--- src/rtl/div_clk_monitor_if.sv ---
// Bundle of the monitored slow clock, error-clear control and status outputs
// shared between div_clk_monitor and whatever drives/observes it.
interface div_clk_monitor_if #(
  parameter int CNT_W = 32
);
  logic             div_clk;
  logic             clr_err;
  logic [CNT_W-1:0] half_period;
  logic             period_valid;
  logic             in_window;
  logic             locked;
  logic             lost;
  logic [7:0]       err_cnt;

  modport master (
    output div_clk, clr_err,
    input  half_period, period_valid, in_window, locked, lost, err_cnt
  );

  modport slave (
    input  div_clk, clr_err,
    output half_period, period_valid, in_window, locked, lost, err_cnt
  );
endinterface

--- src/rtl/div_clk_monitor.sv ---
// Measures each half-period of an asynchronous slow clock in clk cycles and reports
// lock, loss of signal and a saturating error count. Optional: DIV_CLK_DUTY_CHECK_EN.
module div_clk_monitor #(
  parameter int               CNT_W   = 32,
  parameter logic [CNT_W-1:0] EXPECT  = 32'd25000001,
  parameter logic [CNT_W-1:0] TOL     = 32'd16,
  parameter logic [CNT_W-1:0] TIMEOUT = 32'd50000000,
  parameter int               LOCK_N  = 2
) (
  input logic              clk,
  input logic              reset,
  div_clk_monitor_if.slave mon
);

  typedef enum logic [1:0] {WAIT_EDGE, MEASURE, LOCKED} state_t;

  // Window bounds are one bit wider so EXPECT+TOL cannot wrap
  localparam logic [CNT_W:0] WIN_LO   = (EXPECT >= TOL) ? ({1'b0, EXPECT} - {1'b0, TOL}) : '0;
  localparam logic [CNT_W:0] WIN_HI   = {1'b0, EXPECT} + {1'b0, TOL};
  localparam logic [4:0]     LOCK_TGT = 5'(LOCK_N);

  state_t           state;
  logic             s1, s2, s3;
  logic [CNT_W-1:0] cnt;
  logic [3:0]       good_run;
  logic             div_edge;
  logic [CNT_W:0]   meas;
  logic             win_now;
  logic             meas_ok;
  logic             timeout;
  logic             err_bump;

  assign div_edge = s2 ^ s3;
  assign meas     = {1'b0, cnt} + {{CNT_W{1'b0}}, 1'b1};
  assign win_now  = (meas >= WIN_LO) && (meas <= WIN_HI);
  assign timeout  = !div_edge && (cnt == TIMEOUT);
  assign err_bump = (state == LOCKED) && ((div_edge && !meas_ok) || timeout);

`ifdef DIV_CLK_DUTY_CHECK_EN
  logic [CNT_W:0] prev_m;
  logic [CNT_W:0] m_diff;

  assign m_diff  = (meas >= prev_m) ? (meas - prev_m) : (prev_m - meas);
  assign meas_ok = win_now && !((state == LOCKED) && (m_diff > {1'b0, TOL}));

  always_ff @(posedge clk or negedge reset) begin
    if (!reset) begin
      prev_m <= '0;
    end else if (state != WAIT_EDGE) begin
      if (div_edge) begin
        prev_m <= meas;
      end else if (timeout) begin
        prev_m <= '0;
      end
    end
  end
`else
  assign meas_ok = win_now;
`endif

  // Two-flop synchroniser plus history flop for both-edge detection
  always_ff @(posedge clk or negedge reset) begin
    if (!reset) begin
      s1 <= 1'b0;
      s2 <= 1'b0;
      s3 <= 1'b0;
    end else begin
      s1 <= mon.div_clk;
      s2 <= s1;
      s3 <= s2;
    end
  end

  always_ff @(posedge clk or negedge reset) begin
    if (!reset) begin
      cnt <= '0;
    end else if (div_edge) begin
      cnt <= '0;
    end else if (cnt != TIMEOUT) begin
      cnt <= cnt + 1'b1;
    end
  end

  // Clear has priority over an increment landing in the same cycle
  always_ff @(posedge clk or negedge reset) begin
    if (!reset) begin
      mon.err_cnt <= '0;
    end else if (mon.clr_err) begin
      mon.err_cnt <= '0;
    end else if (err_bump && (mon.err_cnt != 8'hFF)) begin
      mon.err_cnt <= mon.err_cnt + 8'd1;
    end
  end

  always_ff @(posedge clk or negedge reset) begin
    if (!reset) begin
      state            <= WAIT_EDGE;
      good_run         <= '0;
      mon.half_period  <= '0;
      mon.period_valid <= 1'b0;
      mon.in_window    <= 1'b0;
      mon.locked       <= 1'b0;
      mon.lost         <= 1'b0;
    end else begin
      mon.period_valid <= 1'b0;
      case (state)
        WAIT_EDGE: begin
          if (div_edge) begin
            state    <= MEASURE;
            mon.lost <= 1'b0;
          end else if (cnt == TIMEOUT) begin
            mon.lost <= 1'b1;
          end
        end
        MEASURE, LOCKED: begin
          if (div_edge) begin
            mon.half_period  <= meas[CNT_W-1:0];
            mon.period_valid <= 1'b1;
            mon.in_window    <= meas_ok;
            if (!meas_ok) begin
              good_run   <= '0;
              mon.locked <= 1'b0;
              state      <= MEASURE;
            end else if (state == MEASURE) begin
              good_run <= good_run + 4'd1;
              if (({1'b0, good_run} + 5'd1) >= LOCK_TGT) begin
                state      <= LOCKED;
                mon.locked <= 1'b1;
              end
            end
          end else if (timeout) begin
            mon.lost   <= 1'b1;
            mon.locked <= 1'b0;
            good_run   <= '0;
            state      <= WAIT_EDGE;
          end
        end
        default: state <= WAIT_EDGE;
      endcase
    end
  end

endmodule

--- src/flat_wrapper.sv ---
// flat-port wrapper written by rule: the top's interface ports become plain ports
module div_clk_monitor_flat 
#(
  parameter int               CNT_W   = 32,
  parameter logic [CNT_W-1:0] EXPECT  = 32'd25000001,
  parameter logic [CNT_W-1:0] TOL     = 32'd16,
  parameter logic [CNT_W-1:0] TIMEOUT = 32'd50000000,
  parameter int               LOCK_N  = 2
)
  (clk, reset, mon_div_clk, mon_clr_err, mon_half_period, mon_period_valid, mon_in_window, mon_locked, mon_lost, mon_err_cnt);
  div_clk_monitor_if #(.CNT_W(CNT_W)) mon_i ();
  input logic clk;
  input logic reset;
  input wire logic [$bits(mon_i.div_clk)-1:0] mon_div_clk;
  input wire logic [$bits(mon_i.clr_err)-1:0] mon_clr_err;
  output wire logic [$bits(mon_i.half_period)-1:0] mon_half_period;
  output wire logic [$bits(mon_i.period_valid)-1:0] mon_period_valid;
  output wire logic [$bits(mon_i.in_window)-1:0] mon_in_window;
  output wire logic [$bits(mon_i.locked)-1:0] mon_locked;
  output wire logic [$bits(mon_i.lost)-1:0] mon_lost;
  output wire logic [$bits(mon_i.err_cnt)-1:0] mon_err_cnt;
  assign mon_i.div_clk = mon_div_clk;
  assign mon_i.clr_err = mon_clr_err;
  assign mon_half_period = mon_i.half_period;
  assign mon_period_valid = mon_i.period_valid;
  assign mon_in_window = mon_i.in_window;
  assign mon_locked = mon_i.locked;
  assign mon_lost = mon_i.lost;
  assign mon_err_cnt = mon_i.err_cnt;
  div_clk_monitor #(.CNT_W(CNT_W), .EXPECT(EXPECT), .TOL(TOL), .TIMEOUT(TIMEOUT), .LOCK_N(LOCK_N)) u_core (.clk(clk), .reset(reset), .mon(mon_i));
endmodule
--- config.mk ---
export PLATFORM = asap7
export DESIGN_NAME = div_clk_monitor_flat
export DESIGN_NICKNAME = d
export VERILOG_FILES = /design/src/rtl/div_clk_monitor_if.sv /design/src/rtl/div_clk_monitor.sv /design/src/flat_wrapper.sv
export SDC_FILE = /design/constraint.sdc
export NUM_CORES = 1
export LEC_CHECK = 0
export BUFFER_PORTS_ARGS = -buffer_cell BUFx2_ASAP7_75t_R
export CORE_MARGIN = 1
export CORE_UTILIZATION = 54
export CORNER = BC
export DETAILED_ROUTE_END_ITERATION = 8
export GPL_ROUTABILITY_DRIVEN = 0
export HOLD_SLACK_MARGIN = 15.0
export PLACE_DENSITY = 0.78
export SETUP_SLACK_MARGIN = 50.0
export SYNTH_ARGS = -nofsm -noshare
export SYNTH_HDL_FRONTEND = slang
export SYNTH_SLANG_ARGS = --single-unit
--- constraint.sdc ---
# times in ps, capacitances in fF
create_clock -name clk -period 330 [get_ports clk]
set_input_delay 33 -clock clk [delete_from_list [all_inputs] [get_ports clk]]
set_output_delay 33 -clock clk [all_outputs]
set_load 5 [all_outputs]
--- asap7_excerpts/config.mk ---
# From asap7/config.mk (excerpt)
# The design's config.mk overrides what is set with ?=.
export DONT_USE_CELLS          = *x1p*_ASAP7* *xp*_ASAP7*
export DONT_USE_CELLS          += SDF* ICG*
export MIN_ROUTING_LAYER       ?= M2
export MIN_CLK_ROUTING_LAYER   ?= M4
export MAX_ROUTING_LAYER       ?= M7
--- asap7_excerpts/tech.lef ---
# From asap7/lef/asap7_tech_1x_201209.lef (excerpt)
LAYER M2
  TYPE ROUTING ;
  DIRECTION HORIZONTAL ;
  WIDTH 0.018 ;
  PITCH 0.045 0.036 ;
END M2
LAYER M3
  TYPE ROUTING ;
  DIRECTION VERTICAL ;
  PITCH 0.036 ;
  WIDTH 0.018 ;
END M3
LAYER M4
  TYPE ROUTING ;
  DIRECTION HORIZONTAL ;
  PITCH 0.048 ;
  WIDTH 0.024 ;
END M4
LAYER M5
  TYPE ROUTING ;
  DIRECTION VERTICAL ;
  PITCH 0.048 ;
  WIDTH 0.024 ;
END M5
LAYER M6
  TYPE ROUTING ;
  DIRECTION HORIZONTAL ;
  PITCH 0.064 ;
  WIDTH 0.032 ;
END M6
LAYER M7
  TYPE ROUTING ;
  DIRECTION VERTICAL ;
  PITCH 0.064 ;
  WIDTH 0.032 ;
  TYPE ROUTING ;
  DIRECTION VERTICAL ;
END M7
# From asap7/lef/asap7sc7p5t_28_R_1x_220121a.lef (excerpt)
SITE asap7sc7p5t
  CLASS CORE ;
  SIZE 0.054 BY 0.270 ;
END asap7sc7p5t
--- asap7_excerpts/setRC.tcl ---
# From asap7/setRC.tcl (excerpt)
# kohm/um and fF/um, for estimates until the routed wires are extracted.
set_layer_rc -layer M2 -resistance 4.62311E-02 -capacitance 1.84542E-01
set_layer_rc -layer M3 -resistance 3.63251E-02 -capacitance 1.53955E-01
set_layer_rc -layer M4 -resistance 2.03083E-02 -capacitance 1.89434E-01
set_layer_rc -layer M5 -resistance 1.93005E-02 -capacitance 1.71593E-01
set_layer_rc -layer M6 -resistance 1.18619E-02 -capacitance 1.76146E-01
set_layer_rc -layer M7 -resistance 1.25311E-02 -capacitance 1.47030E-01
set_wire_rc -signal -resistance 3.23151E-02 -capacitance 1.73323E-01
set_wire_rc -clock -resistance 5.13971E-02 -capacitance 1.44549E-01
--- asap7_excerpts/cells.lib ---
/* An excerpt, not the whole library; the values are those that the flow read. Cells: for some kinds
   of gate, the type with the most total area after synthesis of run 1. It also covers part of the
   worst setup path after layout of run 1. Delay tables are given for some arcs of that path, cut to
   the rows and columns near its slews and loads. Where several tables fit an arc's edges, the
   slowest sets its delay; tables that set no delay on this path are left out. All files have the
   units and conditions of the first. Everything else is left out. */
/* asap7/lib/NLDM/asap7sc7p5t_AO_RVT_FF_nldm_211120.lib.gz */
library (asap7sc7p5t_AO_RVT_FF_nldm_211120) {
  delay_model : table_lookup;
  capacitive_load_unit (1,ff);
  leakage_power_unit : "1pW";
  time_unit : "1ps";
  voltage_unit : "1V";
  input_threshold_pct_fall : 50;
  input_threshold_pct_rise : 50;
  nom_temperature : 0;
  nom_voltage : 0.77;
  output_threshold_pct_fall : 50;
  output_threshold_pct_rise : 50;
  slew_lower_threshold_pct_fall : 10;
  slew_lower_threshold_pct_rise : 10;
  slew_upper_threshold_pct_fall : 90;
  slew_upper_threshold_pct_rise : 90;
  operating_conditions (PVT_0P77V_0C) {
    process : 1;
    temperature : 0;
    voltage : 0.77;
  }
  lu_table_template (delay_template_7x7_x1) {
    variable_1 : input_net_transition;
    variable_2 : total_output_net_capacitance;
  }
  cell (AO21x1_ASAP7_75t_R) {
    area : 0.08748;
    leakage_power () {
      value : 82.0151;
    }
    pin (Y) {
      direction : output;
      function : "(A1 * A2) + (B)";
    }
    pin (A1) {
      direction : input;
      capacitance : 0.620008;
      rise_capacitance : 0.620008;
      fall_capacitance : 0.611597;
    }
    pin (A2) {
      direction : input;
      capacitance : 0.634173;
      rise_capacitance : 0.634173;
      fall_capacitance : 0.634001;
    }
    pin (B) {
      direction : input;
      capacitance : 0.634463;
      rise_capacitance : 0.626818;
      fall_capacitance : 0.634463;
    }
  }
  cell (AO22x1_ASAP7_75t_R) {
    area : 0.13122;
    pin (Y) {
      direction : output;
      function : "(A1 * A2) + (B1 * B2)";
      timing () {
        related_pin : "A1";
        timing_sense : positive_unate;
        timing_type : combinational;
        when : "(A2 * !B1 * !B2)";
        cell_rise (delay_template_7x7_x1) {
          index_1 ("5, 10");
          index_2 ("0.72, 1.44");
          values ( \
            "15.8379, 18.2614", \
            "16.8069, 19.223" \
          );
        }
      }
    }
    pin (A1) {
      direction : input;
      capacitance : 0.415121;
      rise_capacitance : 0.415121;
      fall_capacitance : 0.414887;
    }
    pin (A2) {
      direction : input;
      capacitance : 0.451093;
      rise_capacitance : 0.445555;
      fall_capacitance : 0.451093;
    }
    pin (B1) {
      direction : input;
      capacitance : 0.439486;
      rise_capacitance : 0.439486;
      fall_capacitance : 0.434294;
    }
    pin (B2) {
      direction : input;
      capacitance : 0.466129;
      rise_capacitance : 0.466129;
      fall_capacitance : 0.465552;
    }
  }
}
/* asap7/lib/NLDM/asap7sc7p5t_INVBUF_RVT_FF_nldm_220122.lib.gz */
library (asap7sc7p5t_INVBUF_RVT_FF_nldm_211120) {
  lu_table_template (delay_template_7x7_x1) {
    variable_1 : input_net_transition;
    variable_2 : total_output_net_capacitance;
  }
  cell (BUFx3_ASAP7_75t_R) {
    area : 0.08748;
    pin (Y) {
      direction : output;
      function : "A";
      timing () {
        related_pin : "A";
        timing_sense : positive_unate;
        timing_type : combinational;
        cell_fall (delay_template_7x7_x1) {
          index_1 ("10, 20, 40");
          index_2 ("1.44, 2.88");
          values ( \
            "13.7892, 15.4008", \
            "16.8735, 18.4813", \
            "21.4569, 23.1935" \
          );
        }
      }
    }
    pin (A) {
      direction : input;
      capacitance : 0.693513;
      rise_capacitance : 0.693366;
      fall_capacitance : 0.693513;
    }
  }
}
/* asap7/lib/NLDM/asap7sc7p5t_OA_RVT_FF_nldm_211120.lib.gz */
library (asap7sc7p5t_OA_RVT_FF_nldm_211120) {
  lu_table_template (delay_template_7x7_x1) {
    variable_1 : input_net_transition;
    variable_2 : total_output_net_capacitance;
  }
  cell (OAI21x1_ASAP7_75t_R) {
    area : 0.11664;
    pin (Y) {
      direction : output;
      function : "(!A1 * !A2) + (!B)";
      timing () {
        related_pin : "A2";
        timing_sense : negative_unate;
        timing_type : combinational;
        cell_rise (delay_template_7x7_x1) {
          index_1 ("5, 10, 20");
          index_2 ("1.44, 2.88");
          values ( \
            "9.5004, 13.1941", \
            "10.7015, 14.4116", \
            "12.7978, 16.8088" \
          );
        }
      }
    }
    pin (A1) {
      direction : input;
      capacitance : 1.23921;
      rise_capacitance : 1.23921;
      fall_capacitance : 1.22492;
    }
    pin (A2) {
      direction : input;
      capacitance : 1.07892;
      rise_capacitance : 1.07761;
      fall_capacitance : 1.07892;
    }
    pin (B) {
      direction : input;
      capacitance : 1.37889;
      rise_capacitance : 1.37827;
      fall_capacitance : 1.37889;
    }
  }
}
/* asap7/lib/NLDM/asap7sc7p5t_SIMPLE_RVT_FF_nldm_211120.lib.gz */
library (asap7sc7p5t_SIMPLE_RVT_FF_nldm_250407) {
  lu_table_template (delay_template_7x7) {
    variable_1 : input_net_transition;
    variable_2 : total_output_net_capacitance;
  }
  cell (AND2x2_ASAP7_75t_R) {
    area : 0.08748;
    cell_leakage_power : 91.3895;
    leakage_power () {
      value : 91.3895;
    }
    pin (Y) {
      direction : output;
      function : "(A * B)";
    }
    pin (A) {
      direction : input;
      capacitance : 0.565527;
      rise_capacitance : 0.565527;
      fall_capacitance : 0.554236;
    }
    pin (B) {
      direction : input;
      capacitance : 0.577011;
      rise_capacitance : 0.576139;
      fall_capacitance : 0.577011;
    }
  }
  cell (AND5x2_ASAP7_75t_R) {
    area : 0.2916;
    pin (Y) {
      direction : output;
      function : "(A * B * C * D * E)";
      timing () {
        related_pin : "B";
        timing_sense : positive_unate;
        timing_type : combinational;
        cell_rise (delay_template_7x7) {
          index_1 ("10, 20");
          index_2 ("5.76, 11.52, 23.04");
          values ( \
            "33.3276, 42.3932, 58.593", \
            "35.407, 44.4743, 60.6563" \
          );
        }
      }
    }
    pin (A) {
      direction : input;
      capacitance : 1.08663;
      rise_capacitance : 1.08328;
      fall_capacitance : 1.08663;
    }
    pin (B) {
      direction : input;
      capacitance : 1.0386;
      rise_capacitance : 1.0386;
      fall_capacitance : 1.00759;
    }
    pin (C) {
      direction : input;
      capacitance : 1.07039;
      rise_capacitance : 1.07039;
      fall_capacitance : 1.03911;
    }
    pin (D) {
      direction : input;
      capacitance : 1.03709;
      rise_capacitance : 1.03709;
      fall_capacitance : 1.00225;
    }
    pin (E) {
      direction : input;
      capacitance : 1.02537;
      rise_capacitance : 1.02537;
      fall_capacitance : 0.990492;
    }
  }
  cell (NOR2x1_ASAP7_75t_R) {
    area : 0.08748;
    cell_leakage_power : 45.8729;
    leakage_power () {
      value : 45.8729;
    }
    pin (Y) {
      direction : output;
      function : "(!A * !B)";
    }
    pin (A) {
      direction : input;
      capacitance : 1.08944;
      rise_capacitance : 1.05275;
      fall_capacitance : 1.08944;
    }
    pin (B) {
      direction : input;
      capacitance : 1.10419;
      rise_capacitance : 1.10419;
      fall_capacitance : 1.10223;
    }
  }
  cell (OR5x1_ASAP7_75t_R) {
    area : 0.11664;
    pin (Y) {
      direction : output;
      function : "(A) + (B) + (C) + (D) + (E)";
      timing () {
        related_pin : "A";
        timing_sense : positive_unate;
        timing_type : combinational;
        cell_fall (delay_template_7x7) {
          index_1 ("20, 40, 80");
          index_2 ("1.44, 2.88, 5.76");
          values ( \
            "31.511, 36.6507, 45.1517", \
            "36.5633, 41.723, 50.2192", \
            "43.9722, 49.1674, 57.8134" \
          );
        }
      }
    }
    pin (A) {
      direction : input;
      capacitance : 0.56734;
      rise_capacitance : 0.56734;
      fall_capacitance : 0.565436;
    }
    pin (B) {
      direction : input;
      capacitance : 0.522478;
      rise_capacitance : 0.511084;
      fall_capacitance : 0.522478;
    }
    pin (C) {
      direction : input;
      capacitance : 0.520474;
      rise_capacitance : 0.508527;
      fall_capacitance : 0.520474;
    }
    pin (D) {
      direction : input;
      capacitance : 0.52088;
      rise_capacitance : 0.508005;
      fall_capacitance : 0.52088;
    }
    pin (E) {
      direction : input;
      capacitance : 0.561649;
      rise_capacitance : 0.547954;
      fall_capacitance : 0.561649;
    }
  }
}
/* asap7/lib/NLDM/asap7sc7p5t_SEQ_RVT_FF_nldm_220123.lib */
library (asap7sc7p5t_SEQ_RVT_FF_nldm_220123) {
  lu_table_template (delay_template_7x7) {
    variable_1 : input_net_transition;
    variable_2 : total_output_net_capacitance;
  }
  cell (DFFASRHQNx1_ASAP7_75t_R) {
    area : 0.37908;
    leakage_power () {
      value : 190.671;
    }
    pin (QN) {
      direction : output;
      function : "IQN";
      timing () {
        related_pin : "CLK";
        timing_sense : non_unate;
        timing_type : rising_edge;
        cell_fall (delay_template_7x7) {
          index_1 ("5, 10, 20");
          index_2 ("2.88, 5.76");
          values ( \
            "46.7566, 56.3899", \
            "48.2945, 57.9249", \
            "51.0991, 60.73" \
          );
        }
      }
    }
    pin (CLK) {
      direction : input;
      capacitance : 0.503152;
      rise_capacitance : 0.503152;
      fall_capacitance : 0.502958;
    }
    pin (D) {
      direction : input;
      capacitance : 0.623429;
      rise_capacitance : 0.623429;
      fall_capacitance : 0.620511;
    }
    pin (RESETN) {
      direction : input;
      capacitance : 0.802909;
      rise_capacitance : 0.802909;
      fall_capacitance : 0.800303;
    }
    pin (SETN) {
      direction : input;
      capacitance : 1.16446;
      rise_capacitance : 1.16211;
      fall_capacitance : 1.16446;
    }
    ff (IQN,IQNN) {
      clear : "!SETN";
      clocked_on : "CLK";
      next_state : "!D";
      preset : "!RESETN";
    }
  }
}
-- Word level (Yosys, flattened, before mapping)
Cells that the tools add are included.
- memories: 0
- latch bits: 0
- bits in writable memories: 0
- bits in registers: 85
- ROM bits: 0
- output and inout port bits: 44
- input bits: 4
- divide/modulo/power cells: 0
- equal/unequal tests: 14
- bitwise operators: 1
- order comparisons: 3
- reductions and logical operators: 19
- shifts and indexed selects: 0
- multipliers: 0
- multiplexer cells: 27
- add/subtract/negate cells: 5
- operator list (kind ; count):
    32-bit two-way mux ; 2
    32-bit by 1-bit adder with 33-bit output (second input constant) ; 1
    33-bit by 25-bit greater-or-equal comparator with 1-bit output (second input constant) ; 1
    33-bit by 25-bit less-or-equal comparator with 1-bit output (second input constant) ; 1
    32-bit by 1-bit adder with 32-bit output (second input constant) ; 1
    32-bit by 26-bit == test with 1-bit output (second input constant) ; 1
    32-bit by 26-bit inequality test with 1-bit output (second input constant) ; 1
    4-bit two-way mux ; 4
    8-bit two-way mux ; 2
    2-bit two-way mux ; 6
    4-bit AND reduction ; 3
    1-bit two-way mux ; 11
    8-bit by 1-bit adder with 8-bit output (second input constant) ; 1
    4-bit inequality test (second input constant) ; 2
    8-bit inequality test (second input constant) ; 1
    2-bit nonzero test ; 4
    3-bit by 1-bit inequality test with 1-bit output (second input constant) ; 2
    3-bit inequality test (second input constant) ; 2
    4-bit by 1-bit adder with 5-bit output (second input constant) ; 1
    5-bit by 2-bit greater-or-equal comparator with 1-bit output (second input constant) ; 1
    1-bit logical AND ; 5
    4-bit by 1-bit adder with 4-bit output (second input constant) ; 1
    2-bit by 1-bit inequality test with 1-bit output (second input constant) ; 2
    2-bit case mux with 2 select lines ; 1
    other kinds (11) ; 12

-- Depth between registers and ports, before layout
Gate-level depths: netlist of run 1.
- depth after elaboration: 10
- mapped depth: 12
- gate-level depth less buffers: 9

-- Worst setup path before layout of run 1
No wires, ideal clock.
- path type: register to register
- start point: register u_core.cnt[1]
- end point: register u_core.mon.err_cnt[6] (netlist name)
- cell stages (with the launch flop): 12
- period minus slack after synthesis: 334.5 ps
- arrival: 319.9 ps
- setup slack: -4.5 ps
- cells stage by stage: DFFASRHQNx1 OR5x1 BUFx3 OR4x1 OR3x1 XOR2x2 AND4x2 AND5x1 BUFx6f OR4x1 XNOR2x1 AND2x2
- cells in the longest elaborated chain, start to end: 9
- elaborated cells on any way between the ends: 12
- those cells by class: add/sub (1); order compare (2); eq/ne (1); reduce/logical (8)
- ends and longest elaborated chain (item ; RTL line ; RTL):
    from (decl) ; div_clk_monitor.sv:24 ; logic [CNT_W-1:0] cnt;
    from (signal assigned) ; div_clk_monitor.sv:80 ; cnt <= cnt + 1'b1;
    32-bit by 1-bit adder with 33-bit output ; div_clk_monitor.sv:34 ; assign meas = {1'b0, cnt} + {{CNT_W{1'b0}}, 1'b1};
    33-bit by 25-bit greater-or-equal comparator with 1-bit output / 33-bit by 25-bit less-or-equal comparator with 1-bit output (equally long branches) ; div_clk_monitor.sv:35 ; assign win_now = (meas >= WIN_LO) && (meas <= WIN_HI);
    1-bit logical AND ; div_clk_monitor.sv:35 ;
    1-bit logical NOT ; div_clk_monitor.sv:37 ; assign err_bump = (state == LOCKED) && ((div_edge && !meas_ok) || timeout);
    1-bit logical AND ; div_clk_monitor.sv:37 ;
    1-bit logical OR * ; div_clk_monitor.sv:37 ;
    1-bit logical AND * ; div_clk_monitor.sv:37 ;
    1-bit logical AND * ; div_clk_monitor.sv:90 ; end else if (err_bump && (mon.err_cnt != 8'hFF)) begin
    2-bit nonzero test (no line) * ; n/a ;
Mark *: on every way between the ends. The rest lies on a longest branch, timed or not.
A chain may end at the register's enable or synchronous reset.

-- Final worst setup path of run 1
- start point: register u_core.cnt[1]
- end point: register u_core.good_run[3]
- cells in the longest elaborated chain, start to end: 5
- elaborated cells on any way between the ends: 11
- those cells by class: add/sub (1); order compare (2); eq/ne (2); mux (2); reduce/logical (4)
- ends and longest elaborated chain (item ; RTL line ; RTL):
    32-bit by 1-bit adder with 33-bit output ; div_clk_monitor.sv:34 ;
    33-bit by 25-bit greater-or-equal comparator with 1-bit output / 33-bit by 25-bit less-or-equal comparator with 1-bit output (equally long branches) ; div_clk_monitor.sv:35 ;
    1-bit logical AND ; div_clk_monitor.sv:35 ;
    3-bit inequality test (no line) / 4-bit two-way mux (equally long branches) ; n/a ;
    3-bit AND reduction (no line) / 4-bit two-way mux (equally long branches) ; n/a ;
    to (signal assigned) ; div_clk_monitor.sv:125 ; good_run <= good_run + 4'd1;
    to (decl) ; div_clk_monitor.sv:25 ; logic [3:0] good_run;
Several ways; a longest one is shown, not always the timed one.

-- The excerpt's cells in the synthesized netlist of run 1
- instances and area (library cell ; count ; area of all instances (um^2)):
    DFFASRHQNx1 ; 85 ; 32.222
    AND2x2 ; 43 ; 3.762
    AO21x1 ; 43 ; 3.762
    NOR2x1 ; 36 ; 3.149
    OAI21x1 ; 10 ; 1.166
    OR5x1 ; 5 ; 0.583
    AO22x1 ; 1 ; 0.131
    BUFx3 ; 1 ; 0.087
    types not in the excerpt (28) ; 229 ; 20.674
    all cells ; 453 ; 65.537

-- Cell delays on the worst setup path of the routed design of run 1
Loads are pin plus wire capacitance. Wire resistance can move a delay away from a plain table lookup.
- path type: register to register
- clock arrival at the launching flip-flop: 47.3 ps
- arcs (library cell ; timing arc ; edges ; input wire delay (ps) ; input transition (ps) ; fanout ; output load (fF) ; arc delay (ps) ; output arrival (ps)):
    DFFASRHQNx1 ; CLK->QN ; rise->fall ; 0.0 ; 18.0 ; 4 ; 3.23 ; 51.5 ; 98.8
    OR5x1 ; A->Y ; fall->fall ; 0.6 ; 29.4 ; 3 ; 2.52 ; 37.6 ; 137.0
    OR4x1 ; D->Y ; fall->fall ; 0.3 ; 21.5 ; 4 ; 3.18 ; 36.2 ; 173.6
    BUFx3 ; A->Y ; fall->fall ; 0.3 ; 22.9 ; 1 ; 1.15 ; 17.2 ; 191.0
    OAI21x1 ; A2->Y ; fall->rise ; 0.1 ; 5.9 ; 3 ; 2.28 ; 11.8 ; 202.9
    AND5x1 ; D->Y ; rise->rise ; 0.2 ; 21.0 ; 2 ; 1.69 ; 33.8 ; 237.0
    AND4x1 ; A->Y ; rise->rise ; 0.2 ; 18.0 ; 2 ; 2.02 ; 27.0 ; 264.2
    AND5x2 ; B->Y ; rise->rise ; 0.2 ; 18.4 ; 6 ; 5.68 ; 34.3 ; 298.6
    OA21x2 ; A2->Y ; rise->rise ; 1.0 ; 26.3 ; 3 ; 2.27 ; 21.9 ; 321.5
    OR2x2 ; A->Y ; rise->rise ; 0.1 ; 11.5 ; 2 ; 1.30 ; 16.0 ; 337.6
    AO22x1 ; A1->Y ; rise->rise ; 0.1 ; 7.7 ; 1 ; 0.86 ; 16.8 ; 354.5
- arrival: 354.6 ps
- required time: 364.5 ps
- setup slack: 10.0 ps

==> flow_summary.toml, run 1 <==
[clock_network]
cts-buffers-inserted = 9
clock-sinks = 85
clock_path_buffers = 2
clk_latency_ps = 48
cts_tree = "built"
path_clk_slew_ps = 19
cts_max_level = 3
clockRootBuffer = "BUFx4"

[power_and_ir_drop]
p_total_uw = 590
power.density_mw_per_mm2 = 7310
peakVddDrop_mv = 5.22
leakagePower_uw = 0.0430

[placed_design]
dp_hpwl_um = 930
portBuffers = 47

[worst_setup_path]
cp_data_required_time_ps = 365
rr_worst_depth = 10
r2r-start = "u_core.cnt[1]"
path_cells = "OR5x1, OR4x1, BUFx3, OAI21x1, AND5x1, AND4x1, AND5x2, OA21x2, OR2x2, AO22x1"
cp_max_fo = 6
slowest_stage = "DFFASRHQNx1"
worst-setup-path-type = "register to register"
crit_buf_inv = 1
path_depth = 10
path_delay_family = "simple AND/OR/NAND/NOR gates"
critPathLaunchType = "register"
r2r-end = "u_core.good_run[3]"
crit_path_max_incr_delay_ps = 51
rrSetupSlack_ps = 10
cp-end-kind = "register"
cp.arrival_ps = 355

[floorplan]
num_rows = 40
die_h_um = 13.0
dieArea_um2 = 169
initial_core_util = 0.554
ioPinCount = 48
die_w_um = 13.0
fp.coreArea_um2 = 118

[min_path]
min_from = "mon_div_clk"
holdPathStages = 4
hold_class = "primary input to register"
whs_endpoint = "u_core.s1"

[sta]
period_share = 0.970
slew_headroom = 0.410
setup_viol = 0
tns_ps = 0
layout_min_cycle_time_ps = 320
drv_slew = 0
max_freq_mhz = 3120
rsz0062_at_grt = "yes"
final_hold_viol_count = 0
skew_ps = 3.20
worst_pin_slew_ps = 189

[layout]
area_delta_synth_final_pct = 23.1
diodes = 0
drive_gt1_frac = 0.335
fillCellCount = 620
fin_nets = 634

[synthesis]
synthXorXnorAreaFrac = 0.0565
syn_area_per_cell_um2 = 0.145
syn_inst = 453
synth_warnings = 1
ys_seq_area_frac = 0.492
syn-cell-area_um2 = 65.5
synth_cell_types = 36
synthAdderAreaFrac = 0
ys_seq_elements = 85
synthSimpleGateAreaFrac = 0.263
synth_compound_area_frac = 0.123
synth_comb_area_leader = "simple AND/OR/NAND/NOR gates"

[detailed_routing]
wire_per_inst_um = 1.80
wl_mm = 1.29
first_iter_violations = 122
route.detailed.drc = 0
num_vias = 4802
final_antenna_net_count = 0
dr.pass1.iters = 4
viasPerCell = 6.72

[global_routing]
grt.busiest_layer = "M2"
m2_usage = 0.224
gr-total-overflow = 0
grt_pass1_vias = 4426
grt_usage = 0.0970
grt_first_pass_wirelength_mm = 2.08
m3_usage = 0.192
grt_max_degree = 56
grt_use_m4 = 0.0266

[outcome]
status = "completed"

[flow_run]
max-cap-violations = 0
==> cell usage after synthesis, drive strengths merged <==
| cell type | count | share of area |
|---|---|---|
| XOR2 | 12 | 0.029 |
| OA31 | 1 | 0.0033 |
| AO21 | 43 | 0.057 |
| BUF | 18 | 0.022 |
| AO32 | 1 | 0.0018 |
| AND5 | 7 | 0.012 |
| OR5 | 5 | 0.0089 |
| AND2 | 43 | 0.057 |
| AO33 | 1 | 0.0022 |
| NOR2 | 36 | 0.048 |
| DFFASRHQN | 85 | 0.49 |
| INV | 64 | 0.043 |
| AOI211 | 1 | 0.0027 |
| AO22 | 1 | 0.0020 |
| NAND2 | 8 | 0.011 |
| AOI22 | 3 | 0.0067 |
| AOI221 | 2 | 0.0062 |
| OAI21 | 10 | 0.018 |
| NOR3 | 2 | 0.0049 |
| OR2 | 11 | 0.016 |
| XNOR2 | 11 | 0.027 |
| OR3 | 24 | 0.032 |
| OA211 | 3 | 0.0053 |
| OR4 | 20 | 0.031 |
| TIEHI | 1 | 0.00067 |
| AND3 | 20 | 0.027 |
| AOI21 | 2 | 0.0036 |
| OA21 | 9 | 0.014 |
| AND4 | 9 | 0.014 |
==> routing by layer <==
metal,vias up,wire (um)
M1,1785,-
M2,2652,457
M3,320,644
M4,45,142
M5,0,45
M6,0,0
M7,-,0
==> tightest hold or removal path, cell delays in order <==
cell and delay (ps):
BUFx2 11, BUFx2 12, BUFx2 12, BUFx2 12
==> state kept, by name, summed over array words and instances (netlist names) <==
name,cells
u_core.good_run,4
u_core.state,2
u_core.mon.err_cnt,8
u_core.s2,1
u_core.mon.in_window,1
u_core.mon.period_valid,1
u_core.mon.locked,1
u_core.mon.half_period,32
u_core.cnt,32
u_core.s1,1
u_core.s3,1
u_core.mon.lost,1
==> what timing repair did <==
item / CTS / global route
hold endpoints to repair: 9 / 1
gates resized for setup: 5 / 0
endpoints found under the setup margin: 16 / 16
hold buffers: 6 / 1
setup buffers: 18 / 1
pin swaps: 27 / 2
gates cloned: 1 / 0
==> metrics by stage <==
stage               instance area, um^2  worst slack [ps]  cells  hold WS (ps)   util
finish                             80.7              9.95    715          18.7  0.682
global route                       80.7              5.71    715          15.9  0.682
CTS                                80.5              13.9    713          16.0  0.680
detailed placement                 76.1              7.58    672          31.5  0.642
global placement                   76.1              11.2    672          31.2  0.642
floorplan                          69.4              3.58    537          16.1      -
==> final cells by class <==
type / count / area [um^2] / area share
Multi-Input combinational cell: 286 / 29.7 / 0.368
Clock inverter: 2 / 0.160 / 0.00199
Tie cell: 85 / 3.72 / 0.0461
Clock buffer: 14 / 1.75 / 0.0217
Inverter: 64 / 2.80 / 0.0347
Tap cell: 80 / 2.33 / 0.0289
Timing Repair Buffer: 99 / 8.05 / 0.0997
Sequential cell: 85 / 32.2 / 0.399
==> report_power, final <==
group / total, uW / internal [uW] / switching [uW] / leakage, uW
clock network: 263 / 133 / 130 / 0.00153
registers: 236 / 232 / 4.05 / 0.00863
logic: 90.7 / 30.7 / 60.0 / 0.0328
==> cells in the final DEF, fill, tap and decap left out, types with 5 or more instances in the layout <==
master | Yosys | final
BUFx3 | 1 | 42
XNOR2x2 | 10 | 10
BUFx4 | 0 | 9
DFFASRHQNx1 | 85 | 85
NAND2x1 | 8 | 8
AND2x2 | 43 | 43
BUFx2 | 15 | 55
TIEHIx1 | 1 | 85
OR4x1 | 20 | 19
AO21x1 | 43 | 43
OR3x1 | 23 | 22
OR5x1 | 5 | 5
AND5x1 | 7 | 5
NOR2x1 | 36 | 36
AND3x1 | 19 | 19
INVx1 | 64 | 64
OAI21x1 | 10 | 10
OR2x2 | 10 | 10
AND4x1 | 8 | 8
OA21x2 | 9 | 9
XOR2x2 | 12 | 12
==> worst max-delay path by stage <==
stage                        start                     to  slack (ps)
global placement    u_core.cnt[15]     u_core.good_run[2]          11
finish               u_core.cnt[1]     u_core.good_run[3]          10
global route        u_core.cnt[14]  u_core.mon.err_cnt[1]           6
detailed placement  u_core.cnt[15]     u_core.good_run[2]           8
CTS                  u_core.cnt[1]     u_core.good_run[3]          14
floorplan            u_core.cnt[0]     u_core.good_run[2]           4
==> kinds of logic after synthesis <==
| family | Yosys count |
|---|---|
| DFF | 85 |
| and+or+nand+nor | 185 |
| buffers and inverters | 82 |
| AOI/OAI and AO/OA | 77 |
| xor gates and xnor gates | 23 |
| other | 1 |
(Power assumes the default switching activity.)
==> run 2, diff against run 1 <==
--- a/config.mk
+++ b/config.mk
@@ -12,6 +12,7 @@
 export DETAILED_ROUTE_END_ITERATION = 8
 export GPL_ROUTABILITY_DRIVEN = 0
 export HOLD_SLACK_MARGIN = 15.0
+export MAX_ROUTING_LAYER = M5
 export PLACE_DENSITY = 0.78
 export SETUP_SLACK_MARGIN = 50.0
 export SYNTH_ARGS = -nofsm -noshare
==> run 2 against run 1 <==
Compared with the run above: sequential power hardly changed; non-clock buffer count is 3 higher; hold slack worse by 3.2 ps; worst setup slack better by 2.6 ps; highest routed layer unchanged; routed wire length is 0.93% higher; cell area is 0.49% higher; clock skew is 0.83 ps higher; clock-buffer cell count is 1 lower; global-route usage is 3.1 points higher; via count is 0.65% lower; fmax is 0.83% higher; combinational power is 6.6% higher.
==> flow_summary.toml, run 2 (synthesis gave the netlist of run 1 again) <==
[outcome]
status = "completed"

[global_routing]
grt_pass1_vias = 4411
grt_first_pass_wirelength_mm = 2.13
grt_max_degree = 46
grt_usage = 0.128
gr-total-overflow = 0

[detailed_routing]
dr.pass1.iters = 4
viasPerCell = 6.64
wire_per_inst_um = 1.81
m2_length_um = 472
first_iter_violations = 104
wl_mm = 1.30
m3_length_um = 644
num_vias = 4771
routed-wl-m4_um = 148
final_antenna_net_count = 0
route.detailed.drc = 0

[sta]
slew_headroom = 0.496
setup_viol = 0
worst_pin_slew_ps = 161
skew_ps = 4.03
layout_min_cycle_time_ps = 317
max_freq_mhz = 3150
period_share = 0.962
drv_slew = 0
tns_ps = 0
final_hold_viol_count = 0
rsz0062_at_grt = "yes"

[power_and_ir_drop]
power.density_mw_per_mm2 = 7580
peakVddDrop_mv = 5.04
p_total_uw = 615
leakagePower_uw = 0.0437

[placed_design]
portBuffers = 47
dp_hpwl_um = 932

[clock_network]
clockRootBuffer = "BUFx4"
cts_tree = "built"
clock-sinks = 85
path_clk_slew_ps = 20
clk_latency_ps = 49
cts-buffers-inserted = 9
clock_path_buffers = 2
cts_max_level = 3

[worst_setup_path]
cp.arrival_ps = 353
path_cells = "OR4x1, OR5x1, OR3x1, XOR2x2, AND4x2, AND5x2, OA21x2, OR2x2, AO22x2"
cp_max_fo = 6
slowest_stage = "DFFASRHQNx1"
cp-end-kind = "register"
crit_path_max_incr_delay_ps = 56
worst-setup-path-type = "register to register"
cp_data_required_time_ps = 365
worstSetupStartpoint = "u_core.cnt[17]"
r2r-start = "u_core.cnt[17]"
critPathLaunchType = "register"

[flow_run]
max-cap-violations = 0

[layout]
largest_registers = "u_core.cnt: 32 flops, u_core.mon.half_period: 32 flops, u_core.mon.err_cnt: 8 flops"
layout_common_cells = "DFFASRHQNx1, TIEHIx1, INVx1"
fin_nets = 637
fillCellCount = 578
diodes = 0
drive_gt1_frac = 0.342
area_delta_synth_final_pct = 23.7
multiInputGateArea_um2 = 29.6
final_util = 0.685
regArea_um2 = 32.2

[floorplan]
die_w_um = 13.0
initial_core_util = 0.554
fp.coreArea_um2 = 118
die_h_um = 13.0
ioPinCount = 48
num_rows = 40
dieArea_um2 = 169

[min_path]
hold_class = "primary input to async pin"
run 2: changes by cell type in the layout (fill, tap and decap cells not counted), moves of 2 or more:
cell	before	now
BUFx12	1	3
BUFx3	42	45
BUFx8	3	1
INVx5	0	2
run 2: worst paths after layout:
path | endpoint | slack [ps] | cells past startpoint
max | u_core.good_run[3] | 13 | 9
min | u_core.mon.err_cnt[2] | 16 | 2
max reg2reg | u_core.good_run[3] | 13 | 9
min reg2reg | u_core.s2 | 33 | 1
max in group asynchronous | u_core.cnt[9] | 232 | 3
min in group clk | u_core.s1 | 18 | 4
run 2: area by class of cell:
cell class,count,share of cell area
clock buffer,13,0.0221
tap,80,0.0288
sequential,85,0.397
timing repair buffer,102,0.102
multi-input combinational,286,0.366
clock inverter,3,0.00342
tie,85,0.0458
inverter,64,0.0345
run 2: what timing repair did:
item,CTS,global route
cloned,1,0
gates resized for setup,5,2
hold buffers,7,0
setup buffers,14,8
endpoints found under the setup margin,16,16
pin swaps,18,7
hold endpoints to repair,17,0
run 2: per-stage QoR:
step           hold slack (ps)  std cells  worst slack [ps]  instance area, um^2
2_1_floorplan             16.1        537              3.58                 69.4
3_3_place_gp              31.2        672              11.3                 76.1
3_5_place_dp              32.5        672              5.54                 76.1
4_1_cts                   16.5        710              16.3                 80.2
5_1_grt                   15.8        718              6.57                 81.1
6_report                  15.6        718              12.6                 81.1
run 2: worst max-delay path: cells and delay by family (launching register included):
| family | cells | cell delay [ps] |
|---|---|---|
| AO/OA/AOI/OAI | 2 | 38 |
| XOR/XNOR | 1 | 27 |
| flip-flops | 1 | 56 |
| AND/OR/NAND/NOR | 6 | 182 |
run 2: metal layers:
layer  vias up  GRT usage  part of all wire
M7           -          -                 0
M6           0          -                 0
M5           0     0.0282             0.028
M4          49     0.0294              0.11
M3         331      0.195              0.49
M2        2600      0.231              0.36
M1        1791          -                 -
run 2: report_power, final:
part,total [uW],switching (uW),leakage [uW],internal (uW)
registers,235,3.64,0.00863,232
clock network,283,137,0.00173,146
logic,96.7,61.8,0.0334,34.9
==> run 3, diff against run 2 <==
--- a/config.mk
+++ b/config.mk
@@ -5,15 +5,16 @@
 export SDC_FILE = /design/constraint.sdc
 export NUM_CORES = 1
 export LEC_CHECK = 0
+export ABC_AREA = 1
 export BUFFER_PORTS_ARGS = -buffer_cell BUFx2_ASAP7_75t_R
 export CORE_MARGIN = 1
-export CORE_UTILIZATION = 54
+export CORE_UTILIZATION = 55
 export CORNER = BC
 export DETAILED_ROUTE_END_ITERATION = 8
 export GPL_ROUTABILITY_DRIVEN = 0
 export HOLD_SLACK_MARGIN = 15.0
 export MAX_ROUTING_LAYER = M5
-export PLACE_DENSITY = 0.78
+export PLACE_DENSITY = 0.79
 export SETUP_SLACK_MARGIN = 50.0
 export SYNTH_ARGS = -nofsm -noshare
 export SYNTH_HDL_FRONTEND = slang
==> run 3 against run 2 <==
Compared with the run above: register-to-register slack improved by 6 ps; core utilization decreased by 0.40 points; sequential power rose by 13%; via count increased by 16%; clock skew decreased by 0.28 ps; worst setup slack improved by 5.5 ps; hold slack gained 0.76 ps; synthesized cell count up 36%; global-route usage grew 0.15 points; critical path depth up 8; routed wire length grew 19%; largest power group is now registers.
==> flow_summary.toml, run 3 <==
[detailed_routing]
first_iter_violations = 97
dr.pass1.iters = 4
viasPerCell = 6.16
m2_length_um = 581
wl_mm = 1.56
num_vias = 5555
wire_per_inst_um = 1.72
routed-wl-m4_um = 130
m3_length_um = 797
final_antenna_net_count = 0
route.detailed.drc = 0

[layout]
final_common_cell = "NOR2x1"
final_util = 0.681
final_cell_area_um2 = 97.4
layout_common_cells = "NOR2x1, INVx1, DFFASRHQNx1, TIEHIx1, NAND2x1"
diodes = 0
drive_gt1_frac = 0.270
fin_cells = 902
area_delta_synth_final_pct = 20.9
fin_nets = 813
largest_registers = "u_core.cnt: 32 flops, u_core.mon.half_period: 32 flops, u_core.mon.err_cnt: 8 flops"

[outcome]
status = "completed"

[placed_design]
placed_cell_area_um2 = 90.5
dpl.cell_count = 834
portBuffers = 47
dp_hpwl_mm = 1.17

[floorplan]
initial_core_util = 0.563
ioPinCount = 48
die_w_um = 14.1
fp.coreArea_um2 = 143
num_rows = 44
die_h_um = 14.1
dieArea_um2 = 199

[synthesis]
synthArstFlopShare = 1.00
yosysTopAreaCellShare = 0.400
ys_seq_area_frac = 0.400
synth_top_cell_by_area = "DFFASRHQNx1"
synth_cell_types = 31
ys.flop_type = "DFFASRHQNx1"
syn_inst = 614
yosys-top-cells-area = "DFFASRHQNx1, NOR2x1, NAND2x1"
syn_area_per_cell_um2 = 0.131
ys_seq_elements = 85
synth_warnings = 1
synth.most_common_cell = "NOR2x1"
syn-cell-area_um2 = 80.6
ys_top_cells_by_count = "NOR2x1, INVx1, DFFASRHQNx1, NAND2x1, AO21x1"

[worst_setup_path]
rr_worst_depth = 17
cp_max_fo = 8
cp.arrival_ps = 347
critPathLaunchType = "register"
r2r-start = "u_core.cnt[6]"
cp-end-kind = "register"
rrSetupSlack_ps = 18
cp_data_required_time_ps = 365
r2r-end = "u_core.state[0]"
worst-setup-path-type = "register to register"

[global_routing]
grt_pass1_vias = 5283
grt_max_degree = 52
grt_usage = 0.130
gr-total-overflow = 0
grt_first_pass_wirelength_mm = 2.50

[sta]
tns_ps = 0
period_share = 0.945
layout_min_cycle_time_ps = 312
skew_ps = 3.76
rsz0062_at_grt = "yes"
max_freq_mhz = 3210
drv_slew = 0
final_hold_viol_count = 0
setup_viol = 0
slew_headroom = 0.392
worst_pin_slew_ps = 195

[clock_network]
cts-buffers-inserted = 9
clk_latency_ps = 50
clockRootBuffer = "BUFx4"
clock_path_buffers = 2
path_clk_slew_ps = 21
cts_tree = "built"
cts_max_level = 3
clock-sinks = 85

[power_and_ir_drop]
p_total_uw = 697
leakagePower_uw = 0.0526
power.density_mw_per_mm2 = 7150
peakVddDrop_mv = 2.85

[min_path]
hold_class = "primary input to async pin"

[flow_run]
max-cap-violations = 0
==> run 3: changes by cell type after synthesis, moves of 9 or more <==
cell,change
NOR2x1,+112
NAND2x1,+64
INVx1,+35
AND2x2,-28
OR3x1,-23
OR4x1,-19
XOR2x2,+15
AOI21x1,+12
NAND3x1,+12
NOR2x2,+11
OR2x2,-9
==> run 3: worst max-delay path: stages (launching register included) <==
cell and delay (ps):
DFFASRHQNx1 52, BUFx3 18, NOR2x1 8, NAND2x1 12, NOR2x2 24, BUFx3 22
AO21x1 20, INVx1 9, NOR2x1 11, NOR2x1 11, NAND2x1 8, NOR2x1 12
NAND2x2 11, BUFx3 16, NOR2x1 12, AND3x2 27, OAI21x1 8, NAND2x1 11
==> run 3: per-stage QoR <==
stage | hold WS [ps] | worst slack (ps)
4_1_cts | 15.0 | 22.3
3_3_place_gp | 31.2 | 2.75
6_report | 16.3 | 18.1
3_5_place_dp | 32.0 | -2.75
5_1_grt | 16.7 | 10.7
2_1_floorplan | 16.1 | 10.2
==> run 3: layout make-up <==
| cell class | count | area [um^2] |
|---|---|---|
| Clock buffer | 10 | 1.15 |
| Clock inverter | 6 | 0.539 |
| Fill cell | 753 | 45.6 |
| Inverter | 101 | 4.49 |
| Multi-Input combinational cell | 413 | 43.2 |
| Sequential cell | 85 | 32.2 |
| Tap cell | 88 | 2.57 |
| Tie cell | 85 | 3.72 |
| Timing Repair Buffer | 114 | 9.54 |
==> run 3: timing repair <==
action                                  CTS  global route
endpoints found under the setup margin   16            16
pin swaps                                16            13
hold endpoints to repair                 13             1
hold buffers                              6             1
resized for setup                         8             2
setup buffers                            36             9
==> run 3: how the worst max path moves through the flow <==
| stage | slack [ps] | endpoint | depth (start not counted) | start |
|---|---|---|---|---|
| finish | 18 | u_core.state[0] | 17 | u_core.cnt[6] |
| global route | 11 | u_core.state[1] | 16 | u_core.cnt[1] |
| CTS | 22 | u_core.state[0] | 16 | u_core.cnt[6] |
| detailed placement | -3 | u_core.mon.err_cnt[0] | 13 | u_core.cnt[9] |
| global placement | 3 | u_core.mon.err_cnt[0] | 13 | u_core.cnt[9] |
| floorplan | 10 | u_core.mon.err_cnt[3] | 15 | u_core.cnt[0] |
==> run 3: routing by layer <==
layer,up-vias,global-route usage,share of wire
M6,0,-,0
M4,51,0.0202,0.084
M3,287,0.208,0.51
M1,2165,-,-
M5,0,0.0323,0.030
M2,3052,0.225,0.37
M7,-,-,0
==> run 3: logic make-up (layout without fill, tap and decap cells) <==
family                 after synthesis  count (layout)  share of synthesized area
other                                1              85                   0.000543
flip-flops                          85              85                      0.400
AND/OR/NAND/NOR                    296             296                      0.356
buffers and inverters              115             231                     0.0713
AO/OA/AOI/OAI                       82              82                      0.103
XOR/XNOR                            35              35                     0.0696
==> run 3: power breakdown <==
part           internal (uW)  switching (uW)
logic                   61.5             125
clock network           98.2             147
registers                256            9.66
total                    416             281
